[config.mk]
export PLATFORM = ihp-sg13g2
export DESIGN_NAME = wbuf_ar_gen
export DESIGN_NICKNAME = d
export VERILOG_FILES = /design/src/rtl/wbuf_axi_pkg.sv /design/src/rtl/wbuf_outst_cnt.sv /design/src/rtl/wbuf_ar_gen.sv
export SDC_FILE = /design/constraint.sdc
export NUM_CORES = 1
export LEC_CHECK = 0
export BUFFER_PORTS_ARGS = -buffer_cell sg13g2_buf_1
export CORE_MARGIN = 22
export CORE_UTILIZATION = 33
export CTS_CLUSTER_DIAMETER = 100
export DETAILED_ROUTE_END_ITERATION = 6
export HOLD_SLACK_MARGIN = 0.12
export SLEW_MARGIN = 15
export SYNTH_ARGS = -nofsm -noshare
export SYNTH_HDL_FRONTEND = slang
export SYNTH_SLANG_ARGS = --single-unit
[constraint.sdc]
create_clock -name clk -period 1.8 [get_ports clk]
set_input_delay 0.09 -clock clk [delete_from_list [all_inputs] [get_ports clk]]
set_output_delay 0.09 -clock clk [all_outputs]
set_load 0.005 [all_outputs]
[src/rtl/wbuf_axi_pkg.sv]
// Shared AXI constants, AR generator FSM states and 4 KB boundary helper
// for the weight-buffer read and write address paths.
package wbuf_axi_pkg;

  localparam logic [1:0]  AXI_BURST_INCR = 2'b01;
  localparam int unsigned AXI_4K         = 4096;

  typedef enum logic [2:0] {
    StIdle,
    StCalc,
    StIssue,
    StWaitCr,
    StDrain
  } ar_state_e;

  // Beats that fit between the given page offset and the next 4 KB boundary.
  function automatic int unsigned beats_to_4k(input logic [11:0] offset,
                                              input int unsigned bpb);
    return (AXI_4K - {20'd0, offset}) / bpb;
  endfunction

endpackage

[src/rtl/wbuf_outst_cnt.sv]
// Up/down credit counter tracking accepted bursts awaiting completion,
// with limit compare; decrements at zero are dropped.
module wbuf_outst_cnt
  import wbuf_axi_pkg::*;
#(
  parameter int unsigned MAX_OUTST = 4,
  localparam int unsigned CW       = $clog2(MAX_OUTST + 1)
) (
  input  logic clk,
  input  logic rst_n,
  input  logic inc,
  input  logic dec,
  output logic below_limit,
  output logic empty
);

  logic [CW-1:0] count_q, count_d;
  logic          dec_ok;

  assign dec_ok = dec && (count_q != '0);

  always_comb begin
    count_d = count_q;
    if (inc && !dec_ok) begin
      count_d = count_q + CW'(1);
    end else if (!inc && dec_ok) begin
      count_d = count_q - CW'(1);
    end
  end

  always_ff @(posedge clk or negedge rst_n) begin
    if (!rst_n) begin
      count_q <= '0;
    end else begin
      count_q <= count_d;
    end
  end

  assign below_limit = (count_q < CW'(MAX_OUTST));
  assign empty       = (count_q == '0);

endmodule

[src/rtl/wbuf_ar_gen.sv]
// AXI4 read-address generator for the weight buffer: splits one command into
// INCR bursts, honours 4 KB boundaries and limits outstanding bursts.
module wbuf_ar_gen
  import wbuf_axi_pkg::*;
#(
  parameter int unsigned AW        = 32,
  parameter int unsigned DW        = 128,
  parameter int unsigned BURST     = 16,
  parameter int unsigned LW        = 16,
  parameter int unsigned MAX_OUTST = 4
) (
  input  logic          clk,
  input  logic          rst_n,
  input  logic          start,
  input  logic [AW-1:0] base_addr,
  input  logic [LW-1:0] num_beats,
  output logic          busy,
  output logic          done,
  output logic [AW-1:0] araddr,
  output logic [7:0]    arlen,
  output logic [2:0]    arsize,
  output logic [1:0]    arburst,
  output logic          arvalid,
  input  logic          arready,
  input  logic          r_last_hs
);

  localparam int unsigned BPB  = DW / 8;
  localparam int unsigned SIZE = $clog2(BPB);
  // Wide enough for both the beat count and the 4 KB beat limit.
  localparam int unsigned CW   = (LW + 1 > 14) ? LW + 1 : 14;

  localparam logic [AW-1:0] LOW_MASK = AW'(BPB - 1);

  ar_state_e     state_q, state_d;
  logic [AW-1:0] addr_q, addr_d;
  logic [LW-1:0] rem_q, rem_d;
  logic [AW-1:0] araddr_q, araddr_d;
  logic [7:0]    arlen_q, arlen_d;
  logic          arvalid_q, arvalid_d;
  logic          busy_q, busy_d;
  logic          done_q, done_d;

  logic          ar_hs;
  logic          below_limit;
  logic          outst_empty;

  logic [CW-1:0] len_c, rem_c, b4k_c;
  logic [8:0]    beats_c;
  logic [AW-1:0] step_c;
  logic [LW-1:0] rem_next_c;

  assign ar_hs = arvalid_q && arready;

  wbuf_outst_cnt #(
    .MAX_OUTST (MAX_OUTST)
  ) u_outst_cnt (
    .clk         (clk),
    .rst_n       (rst_n),
    .inc         (ar_hs),
    .dec         (r_last_hs),
    .below_limit (below_limit),
    .empty       (outst_empty)
  );

  always_comb begin
    rem_c = CW'(rem_q);
    b4k_c = CW'(beats_to_4k(addr_q[11:0], BPB));
    len_c = CW'(BURST);
    if (rem_c < len_c) len_c = rem_c;
    if (b4k_c < len_c) len_c = b4k_c;
  end

  // Beats of the burst currently on the bus, recovered from its arlen.
  assign beats_c    = {1'b0, arlen_q} + 9'd1;
  assign step_c     = AW'(beats_c) << SIZE;
  assign rem_next_c = rem_q - LW'(beats_c);

  always_comb begin
    state_d   = state_q;
    addr_d    = addr_q;
    rem_d     = rem_q;
    araddr_d  = araddr_q;
    arlen_d   = arlen_q;
    arvalid_d = arvalid_q;
    busy_d    = busy_q;
    done_d    = 1'b0;

    unique case (state_q)
      StIdle: begin
        if (start) begin
          addr_d  = base_addr & ~LOW_MASK;
          rem_d   = num_beats;
          busy_d  = 1'b1;
          state_d = (num_beats == '0) ? StDrain : StCalc;
        end
      end
      StCalc: begin
        araddr_d = addr_q;
        arlen_d  = 8'(len_c - CW'(1));
        state_d  = below_limit ? StIssue : StWaitCr;
      end
      StIssue: begin
        if (!arvalid_q) begin
          arvalid_d = 1'b1;
        end else if (arready) begin
          arvalid_d = 1'b0;
          addr_d    = addr_q + step_c;
          rem_d     = rem_next_c;
          state_d   = (rem_next_c != '0) ? StCalc : StDrain;
        end
      end
      StWaitCr: begin
        if (below_limit) begin
          state_d = StIssue;
        end
      end
      StDrain: begin
        if (outst_empty) begin
          done_d  = 1'b1;
          busy_d  = 1'b0;
          state_d = StIdle;
        end
      end
      default: begin
        state_d = StIdle;
      end
    endcase
  end

  always_ff @(posedge clk or negedge rst_n) begin
    if (!rst_n) begin
      state_q   <= StIdle;
      addr_q    <= '0;
      rem_q     <= '0;
      araddr_q  <= '0;
      arlen_q   <= '0;
      arvalid_q <= 1'b0;
      busy_q    <= 1'b0;
      done_q    <= 1'b0;
    end else begin
      state_q   <= state_d;
      addr_q    <= addr_d;
      rem_q     <= rem_d;
      araddr_q  <= araddr_d;
      arlen_q   <= arlen_d;
      arvalid_q <= arvalid_d;
      busy_q    <= busy_d;
      done_q    <= done_d;
    end
  end

  assign busy    = busy_q;
  assign done    = done_q;
  assign araddr  = araddr_q;
  assign arlen   = arlen_q;
  assign arvalid = arvalid_q;
  assign arsize  = 3'(SIZE);
  assign arburst = AXI_BURST_INCR;

endmodule
[ihp-sg13g2_excerpts/config.mk]
# Some lines of ihp-sg13g2/config.mk
# The design's config.mk overrides what is set with ?=.
export DONT_USE_CELLS += \
sg13g2_lgcp_1 \
sg13g2_sighold \
sg13g2_slgcp_1 \
sg13g2_dfrbp_2
export CORE_MARGIN ?= 17.5
export PLACE_DENSITY ?= 0.65
export MIN_ROUTING_LAYER    ?= Metal2
export MAX_ROUTING_LAYER    ?= Metal5
[ihp-sg13g2_excerpts/tech.lef]
# Some lines of ihp-sg13g2/lef/sg13g2_tech.lef
LAYER Metal2
  TYPE ROUTING ;
  DIRECTION VERTICAL ;
  PITCH 0.48 ;
  WIDTH 0.20 ;
END Metal2
LAYER Metal3
  TYPE ROUTING ;
  DIRECTION HORIZONTAL ;
  PITCH 0.42 ;
  WIDTH 0.20 ;
END Metal3
LAYER Metal4
  TYPE ROUTING ;
  DIRECTION VERTICAL ;
  PITCH 0.48 ;
  WIDTH 0.20 ;
END Metal4
LAYER Metal5
  TYPE ROUTING ;
  DIRECTION HORIZONTAL ;
  PITCH 0.42 ;
  WIDTH 0.20 ;
END Metal5
# Some lines of ihp-sg13g2/lef/sg13g2_stdcell.lef
SITE CoreSite
  CLASS CORE ;
  SIZE 0.48 BY 3.78 ;
END CoreSite
[ihp-sg13g2_excerpts/setRC.tcl]
# Some lines of ihp-sg13g2/setRC.tcl
# Resistance in kohm and capacitance in pF, per um of wire. Final timing uses extracted values instead.
set_layer_rc -layer Metal2 -resistance 2.53519E-03 -capacitance 1.69121E-04
set_layer_rc -layer Metal3 -resistance 1.54329E-03 -capacitance 1.82832E-04
set_layer_rc -layer Metal4 -resistance 6.31424E-04 -capacitance 1.66454E-04
set_layer_rc -layer Metal5 -resistance 6.84051E-04 -capacitance 8.57431E-05
set_wire_rc -signal -resistance 2.07259E-03 -capacitance 1.73072E-04
set_wire_rc -clock -resistance 2.48603E-03 -capacitance 1.44812E-04
[ihp-sg13g2_excerpts/cells.lib]
/* Parts of the Liberty data used for synthesis and timing (excerpt, values as in the source).
   Cells: for some kinds of gate, the type with the most total area after synthesis. Some cells of
   the worst setup path after layout are included. Delay tables are given for some arcs of that
   path. The other tables are samples, cut to their first index points. Other cells, attributes and
   tables are omitted. */
/* ihp-sg13g2/lib/sg13g2_stdcell_typ_1p20V_25C.lib */
library (sg13g2_stdcell_typ_1p20V_25C) {
  delay_model : table_lookup;
  capacitive_load_unit (1,pf);
  leakage_power_unit : "1pW";
  time_unit : "1ns";
  voltage_unit : "1V";
  nom_temperature : 25;
  nom_voltage : 1.2;
  operating_conditions (sg13g2_stdcell_typ_1p20V_25C) {
    process : 1;
    temperature : 25;
    voltage : 1.2;
  }
  lu_table_template (TIMING_DELAY_7x7ds1) {
    variable_1 : input_net_transition;
    variable_2 : total_output_net_capacitance;
  }
  power_lut_template (passive_POWER_7x1ds1) {
    variable_1 : input_transition_time;
  }
  cell (sg13g2_buf_2) {
    area : 9.072;
    pin (X) {
      direction : "output";
      function : "A";
      max_capacitance : 0.6;
      timing () {
        related_pin : "A";
        timing_sense : positive_unate;
        timing_type : combinational;
        cell_rise (TIMING_DELAY_7x7ds1) {
          index_1 ("0.0186, 0.0966, 0.174, 0.3294, 0.6408, 1.263, 2.5074");
          index_2 ("0.001, 0.0468, 0.078, 0.1296, 0.216, 0.36, 0.6");
          values ( \
            "0.0560683, 0.126202, 0.169967, 0.241918, 0.362315, 0.562233, 0.895548", \
            "0.0935084, 0.164723, 0.20844, 0.280341, 0.400506, 0.601202, 0.934418", \
            "0.117733, 0.190429, 0.234213, 0.306203, 0.42641, 0.626761, 0.960431", \
            "0.152792, 0.229717, 0.272788, 0.344359, 0.46425, 0.664215, 0.997503", \
            "0.200937, 0.287749, 0.330368, 0.401223, 0.520785, 0.719891, 1.05289", \
            "0.26609, 0.368462, 0.411913, 0.48229, 0.601108, 0.800279, 1.13212", \
            "0.354724, 0.48041, 0.528316, 0.600564, 0.719995, 0.917843, 1.24889" \
          );
        }
      }
    }
    pin (A) {
      direction : "input";
      capacitance : 0.00261926;
    }
  }
  cell (sg13g2_dfrbpq_1) {
    area : 48.9888;
    cell_leakage_power : 510.516;
    pin (Q) {
      direction : "output";
      function : "IQ";
      max_capacitance : 0.3;
    }
    pin (CLK) {
      direction : "input";
      capacitance : 0.00276968;
      internal_power () {
        rise_power (passive_POWER_7x1ds1) {
          index_1 ("0.0186, 0.0966, 0.174");
          values ( \
            "0.0110468, 0.0106605, 0.0106869" \
          );
        }
      }
    }
    pin (D) {
      direction : "input";
      capacitance : 0.00141962;
    }
    pin (RESET_B) {
      direction : "input";
      capacitance : 0.00508666;
    }
    ff (IQ,IQN) {
      clear : "RESET_B'";
      clocked_on : "CLK";
      next_state : "D";
    }
  }
  cell (sg13g2_mux2_1) {
    area : 18.144;
    cell_leakage_power : 246.339;
    pin (X) {
      direction : "output";
      function : "(!S*A0)+(S*A1)";
      max_capacitance : 0.3;
    }
    pin (A0) {
      direction : "input";
      capacitance : 0.00278055;
    }
    pin (A1) {
      direction : "input";
      capacitance : 0.00288461;
    }
    pin (S) {
      direction : "input";
      capacitance : 0.00505031;
    }
  }
  cell (sg13g2_o21ai_1) {
    area : 9.072;
    cell_leakage_power : 126.64;
    pin (Y) {
      direction : "output";
      function : "!((A1+A2)*B1)";
      max_capacitance : 0.3;
      timing () {
        related_pin : "A2";
        timing_sense : negative_unate;
        timing_type : combinational;
        cell_rise (TIMING_DELAY_7x7ds1) {
          index_1 ("0.0186, 0.0966, 0.174, 0.3294, 0.6408, 1.263, 2.5074");
          index_2 ("0.001, 0.0234, 0.039, 0.0648, 0.108, 0.18, 0.3");
          values ( \
            "0.0584838, 0.216364, 0.323736, 0.501108, 0.797254, 1.29094, 2.11355", \
            "0.0878974, 0.251992, 0.359716, 0.537206, 0.834034, 1.32767, 2.1505", \
            "0.108542, 0.286795, 0.394957, 0.572486, 0.869307, 1.3633, 2.186", \
            "0.138326, 0.351492, 0.466028, 0.646014, 0.942668, 1.43697, 2.25916", \
            "0.182284, 0.454787, 0.590403, 0.787454, 1.09313, 1.58775, 2.4096", \
            "0.246029, 0.602823, 0.773941, 1.01491, 1.36082, 1.8818, 2.7062", \
            "0.341258, 0.812032, 1.03885, 1.34698, 1.78162, 2.39048, 3.28783" \
          );
        }
      }
    }
    pin (A1) {
      direction : "input";
      capacitance : 0.00337155;
    }
    pin (A2) {
      direction : "input";
      capacitance : 0.0033406;
    }
    pin (B1) {
      direction : "input";
      capacitance : 0.00320963;
    }
  }
  cell (sg13g2_or4_1) {
    area : 14.5152;
    pin (X) {
      direction : "output";
      function : "(A+B+C+D)";
      max_capacitance : 0.3;
      timing () {
        related_pin : "C";
        timing_sense : positive_unate;
        timing_type : combinational;
        cell_rise (TIMING_DELAY_7x7ds1) {
          index_1 ("0.0186, 0.0966, 0.174, 0.3294, 0.6408, 1.263, 2.5074");
          index_2 ("0.001, 0.0234, 0.039, 0.0648, 0.108, 0.18, 0.3");
          values ( \
            "0.0632132, 0.130249, 0.173918, 0.24555, 0.365473, 0.564828, 0.896996", \
            "0.102769, 0.170499, 0.214187, 0.285998, 0.4058, 0.605662, 0.937769", \
            "0.128953, 0.197958, 0.241579, 0.313362, 0.433222, 0.632724, 0.965136", \
            "0.166645, 0.238558, 0.282223, 0.353139, 0.472999, 0.672387, 1.00463", \
            "0.218197, 0.297693, 0.340291, 0.411782, 0.531477, 0.730495, 1.06269", \
            "0.285705, 0.380594, 0.42176, 0.493024, 0.612036, 0.811305, 1.14276", \
            "0.365937, 0.482536, 0.530753, 0.601807, 0.721045, 0.919999, 1.25189" \
          );
        }
      }
    }
    pin (A) {
      direction : "input";
      capacitance : 0.00258785;
    }
    pin (B) {
      direction : "input";
      capacitance : 0.00249715;
    }
    pin (C) {
      direction : "input";
      capacitance : 0.00246439;
    }
    pin (D) {
      direction : "input";
      capacitance : 0.00238229;
    }
  }
}
; ---- The excerpt's cells in the synthesized netlist
[synth_cells_by_type]
columns = cell, n, total_area_um2
row1 = dfrbpq_1, 86, 4213.0
row2 = o21ai_1, 78, 707.6
row3 = mux2_1, 32, 580.6
row4 = buf_2, 8, 72.6
row5 = or4_1, 4, 58.1
row6 = other types (33), 525, 4901.8
row7 = total, 733, 10533.7

; ---- Cell delays on the worst setup path of the routed design
; Extracted parasitics: loads include the wires, and delays are computed at the effective capacitance, not at the whole load.
[layout_launch]
path_kind = register to register
launch_clock_arrival_ns = 0.3118
[layout_arcs]
columns = cell, arc, edge_in_out, input_wire_delay_ns, input_transition_ns, load_pF, cell_delay_ns, out_arrival_ns
row1 = dfrbpq_2, CLK->Q, rise->fall, 0.0000, 0.0292, 0.0211, 0.1991, 0.5109
row2 = nand2b_2, A_N->Y, fall->fall, 0.0003, 0.0449, 0.0122, 0.1225, 0.6336
row3 = a221oi_1, B1->Y, fall->rise, 0.0001, 0.0561, 0.0060, 0.1537, 0.7875
row4 = buf_2, A->X, rise->rise, 0.0001, 0.1414, 0.0160, 0.1311, 0.9186
row5 = or4_1, C->X, rise->rise, 0.0003, 0.0469, 0.0137, 0.1157, 1.0346
row6 = nand4_1, C->Y, rise->fall, 0.0001, 0.0687, 0.0140, 0.2009, 1.2356
row7 = a221oi_1, B2->Y, fall->rise, 0.0002, 0.1917, 0.0078, 0.2246, 1.4604
row8 = buf_4, A->X, rise->rise, 0.0001, 0.1723, 0.0448, 0.1786, 1.6391
row9 = nor4_2, C->Y, rise->fall, 0.0006, 0.0640, 0.0163, 0.0654, 1.7051
row10 = buf_1, A->X, fall->fall, 0.0002, 0.0545, 0.0046, 0.0768, 1.7822
row11 = o21ai_1, A2->Y, fall->rise, 0.0000, 0.0252, 0.0041, 0.0831, 1.8653
row12 = a22oi_1, A2->Y, rise->fall, 0.0000, 0.0780, 0.0020, 0.0760, 1.9413
[layout_capture]
arrival_time_ns = 1.9413
required_ns = 1.9641
setup_slack_ns = 0.0228

==> key figures <==
Timing
  – Pins Over Slew Limit: 0
  – Setup TNS: 0 ns
  – Final Critical Period: 1.78 ns
  – Slew HR: 0.843
  – # setup viols final: 0
  – Final Hold Viols: 0
  – Fraction of the cycle the final worst path needs: 0.987
  – Fmax: 563 MHz
  – Worst setup margin: 0.0228 ns
  – Actual slew at the worst max-slew pin: 0.393 ns
  – Clock skew: 0.0276 ns
  – Max-fanout violation count: 1
  – RSZ-0062 raised after global routing: yes

Setup path
  – Flop2flop setup slack: 0.02 ns
  – Crit path arrival time: 1.94 ns
  – CP max FO: 7
  – Worst R2R End: rem_q[13]
  – Critical Path Sink Type: flop
  – CP Class: reg2reg
  – Setup crit end: rem_q[13]
  – CP required: slightly below 2 ns
  – RR Startpoint: arlen[0]
  – CP Launch Type: flop
  – Crit path from: arlen[0]
  – FF-to-FF path depth: 11

Placed design
  – Post-Place Worst Slack: -0.00146 ns
  – Placed cell area: 11500 um^2
  – Port buffer count: 87
  – Total placed cells including tap cells: 867
  – GPL Wtd Cong: 0.511
  – DP HPWL: ~20 mm

Layout
  – Ant diodes: 0
  – Share of layout cells above drive strength 1: 0.0795
  – Final nets: 1001
  – Most frequent cells in the layout: 198 x buf_1, 83 x dfrbpq_1, 78 x o21ai_1
  – Non-Filler Instances: 956
  – Design area: 13300 um^2
  – Area delta synth->final: 26.7%
  – Commonest non-fill, non-tap cell in the layout: buf_1

Route
  – Residual DRC count: 0
  – Routed wire length: 25.9 mm
  – Wire length per cell: approximately 27 um
  – Starting DRC count in detailed routing: 280
  – Routed Antenna Nets: 0
  – Routed vias: 5842
  – Vias/cell: 6.11
  – Initial DRT Pass Iterations: 4

Run
  – Max Cap Violations: 0

CTS
  – Clock transition at path regs: 0.03 ns
  – Clk Latency, worst-skew pair: approximately 0.31 ns
  – Clock tree buffer depth: 2
  – # clock sinks: 86
  – CTS tree: built
  – Num CTS Buffers: 17
  – Max H-tree Level: 4
  – Root Driver: buf_8

Synth
  – Share of the synthesized area in the top cell type: 0.400
  – Mapped Cells: 733
  – Synth cell types: 38
  – Primary FF master, synth: dfrbpq_1
  – Seq/Total Area, Yosys: 0.400
  – Mapped cell area: about 11000 um^2
  – Synth top area cells: dfrbpq_1 40%, o21ai_1 6.7%, mux2_1 5.5%
  – Avg Inst Size Synth: 14.4 um^2
  – Leading area contributor after synthesis: dfrbpq_1
  – Yosys reg bits: 86
  – YS warnings: 1

Status
  – Failing checks: fanout limit
  – Status: finished, violations left

Power
  – Power density over the cells: 855 nW/um^2
  – Logic pwr share: 0.445
  – Clock power share: 0.173
  – Switch share: 0.353
  – Net Sw Power: roughly 4000 uW
  – Cell-internal power: 7380 uW
  – Leakage: about 1.2 uW
  – Peak supply drop: between 20 and 25 mV
  – Sequential share of power: 0.382

Die
  – Starting Density: 0.332
  – Die Ht: 223 um
  – Rows: 47
  – Die area: 49600 um^2
  – Tapcells: 0
  – Area of the core: 31700 um^2
  – Die X: roughly 220 um
  – Num ports: 101

Min path
  – HP Class: in2reg
  – WHS Path Cells: 5

Global route
  – First-pass GRT wire length: 39.4 mm
  – Largest net degree at the start of global routing: 17
  – Antenna violations before repair: 0
  – Vias in the first global route: 5984
  – Total overflow reported by the global router: 0
  – Global Route Usage Sum: 0.0702
-- what timing repair did --
action / in CTS / in global routing
hold buffers: 47 / 0
setup buffers: 2 / 16
endpoints found under the setup margin: 2 / 34
resized for setup: 0 / 37
pin swaps: 2 / 47
endpoints found under the hold margin: 50 / 0
-- critical path: stages, from the launching register on --
cell,delay (ns)
dfrbpq_2,0.20
nand2b_2,0.12
a221oi_1,0.15
buf_2,0.13
or4_1,0.12
nand4_1,0.20
a221oi_1,0.22
buf_4,0.18
nor4_2,0.07
buf_1,0.08
o21ai_1,0.08
a22oi_1,0.08
-- power groups by stage --
| stage | Sequential (uW) | Combinational [uW] | Clock [uW] |
|---|---|---|---|
| 6_report | 4360 | 5080 | 1970 |
| 2_1_floorplan | 4120 | 3470 | 0 |
| 4_1_cts | 4350 | 4760 | 2000 |
| 3_5_place_dp | 4370 | 4640 | 0 |
| 3_3_place_gp | 4350 | 4600 | 0 |
| 5_1_grt | 4460 | 5630 | 2110 |
-- cells in the mapped netlist, types with 6 or more instances --
master / count
xnor2_1: 16
inv_1: 34
a22oi_1: 19
a221oi_1: 18
nor4_1: 22
a21o_1: 18
nor3_1: 40
o21ai_1: 78
nand2b_1: 8
nor2b_1: 6
nand3_1: 25
nand4_1: 10
dfrbpq_1: 86
mux2_1: 32
and4_1: 8
nor2_1: 73
a21oi_1: 35
or2_1: 15
buf_2: 8
buf_4: 9
or3_1: 9
and2_1: 12
buf_1: 60
nand2_1: 63
-- worst min path at each step --
stage	slack [ns]	start	end
2_1_floorplan	0.19	rst_n	addr_q[10]
3_3_place_gp	0.27	araddr[29]	araddr[29]
3_5_place_dp	0.28	araddr[7]	araddr[7]
4_1_cts	0.20	arready	state_q[1]
5_1_grt	0.26	arready	state_q[1]
6_report	0.22	arready	state_q[1]
-- through the flow --
step	util	power [uW]	hold slack [ns]
finish	0.421	11400	0.216
global route	0.421	12200	0.258
CTS	0.411	11100	0.201
detailed placement	0.361	9010	0.278
floorplan	-	7590	0.187
global placement	0.361	8950	0.273
-- final cells by class --
cell class	count	area, um^2
clock buffer	17	749
clock inverter	10	54.4
fill	2002	18400
inverter	35	192
multi-input combinational	532	5590
sequential	86	4220
tie	9	65.3
timing repair buffer	267	2470
-- cells by family (layout without fill, tap and decap cells) --
logic type / Yosys count / count (layout) / share of synthesized area
compound gates: 168 / 168 / 0.163
xor+xnor: 18 / 18 / 0.0248
buf+inv: 113 / 329 / 0.0832
flops: 86 / 86 / 0.400
mux: 32 / 32 / 0.0551
other cells: 2 / 9 / 0.00138
simple gates: 314 / 314 / 0.272
-- metal layers --
| layer | up-vias | track usage | routed length [um] |
|---|---|---|---|
| Metal2 | 2650 | 0.172 | 13300 |
| Metal1 | 3070 | - | - |
| Metal4 | 0 | 0 | 637 |
| Metal5 | - | 0 | 0 |
| Metal3 | 122 | 0.115 | 12000 |
-- state kept, by name (all words and copies together), names as in the netlist --
register	count
araddr	28
done	1
arvalid	1
addr_q	28
busy	1
u_outst_cnt.count_q	3
state_q	3
arlen	5
rem_q	16
(Power assumes the default switching activity.)
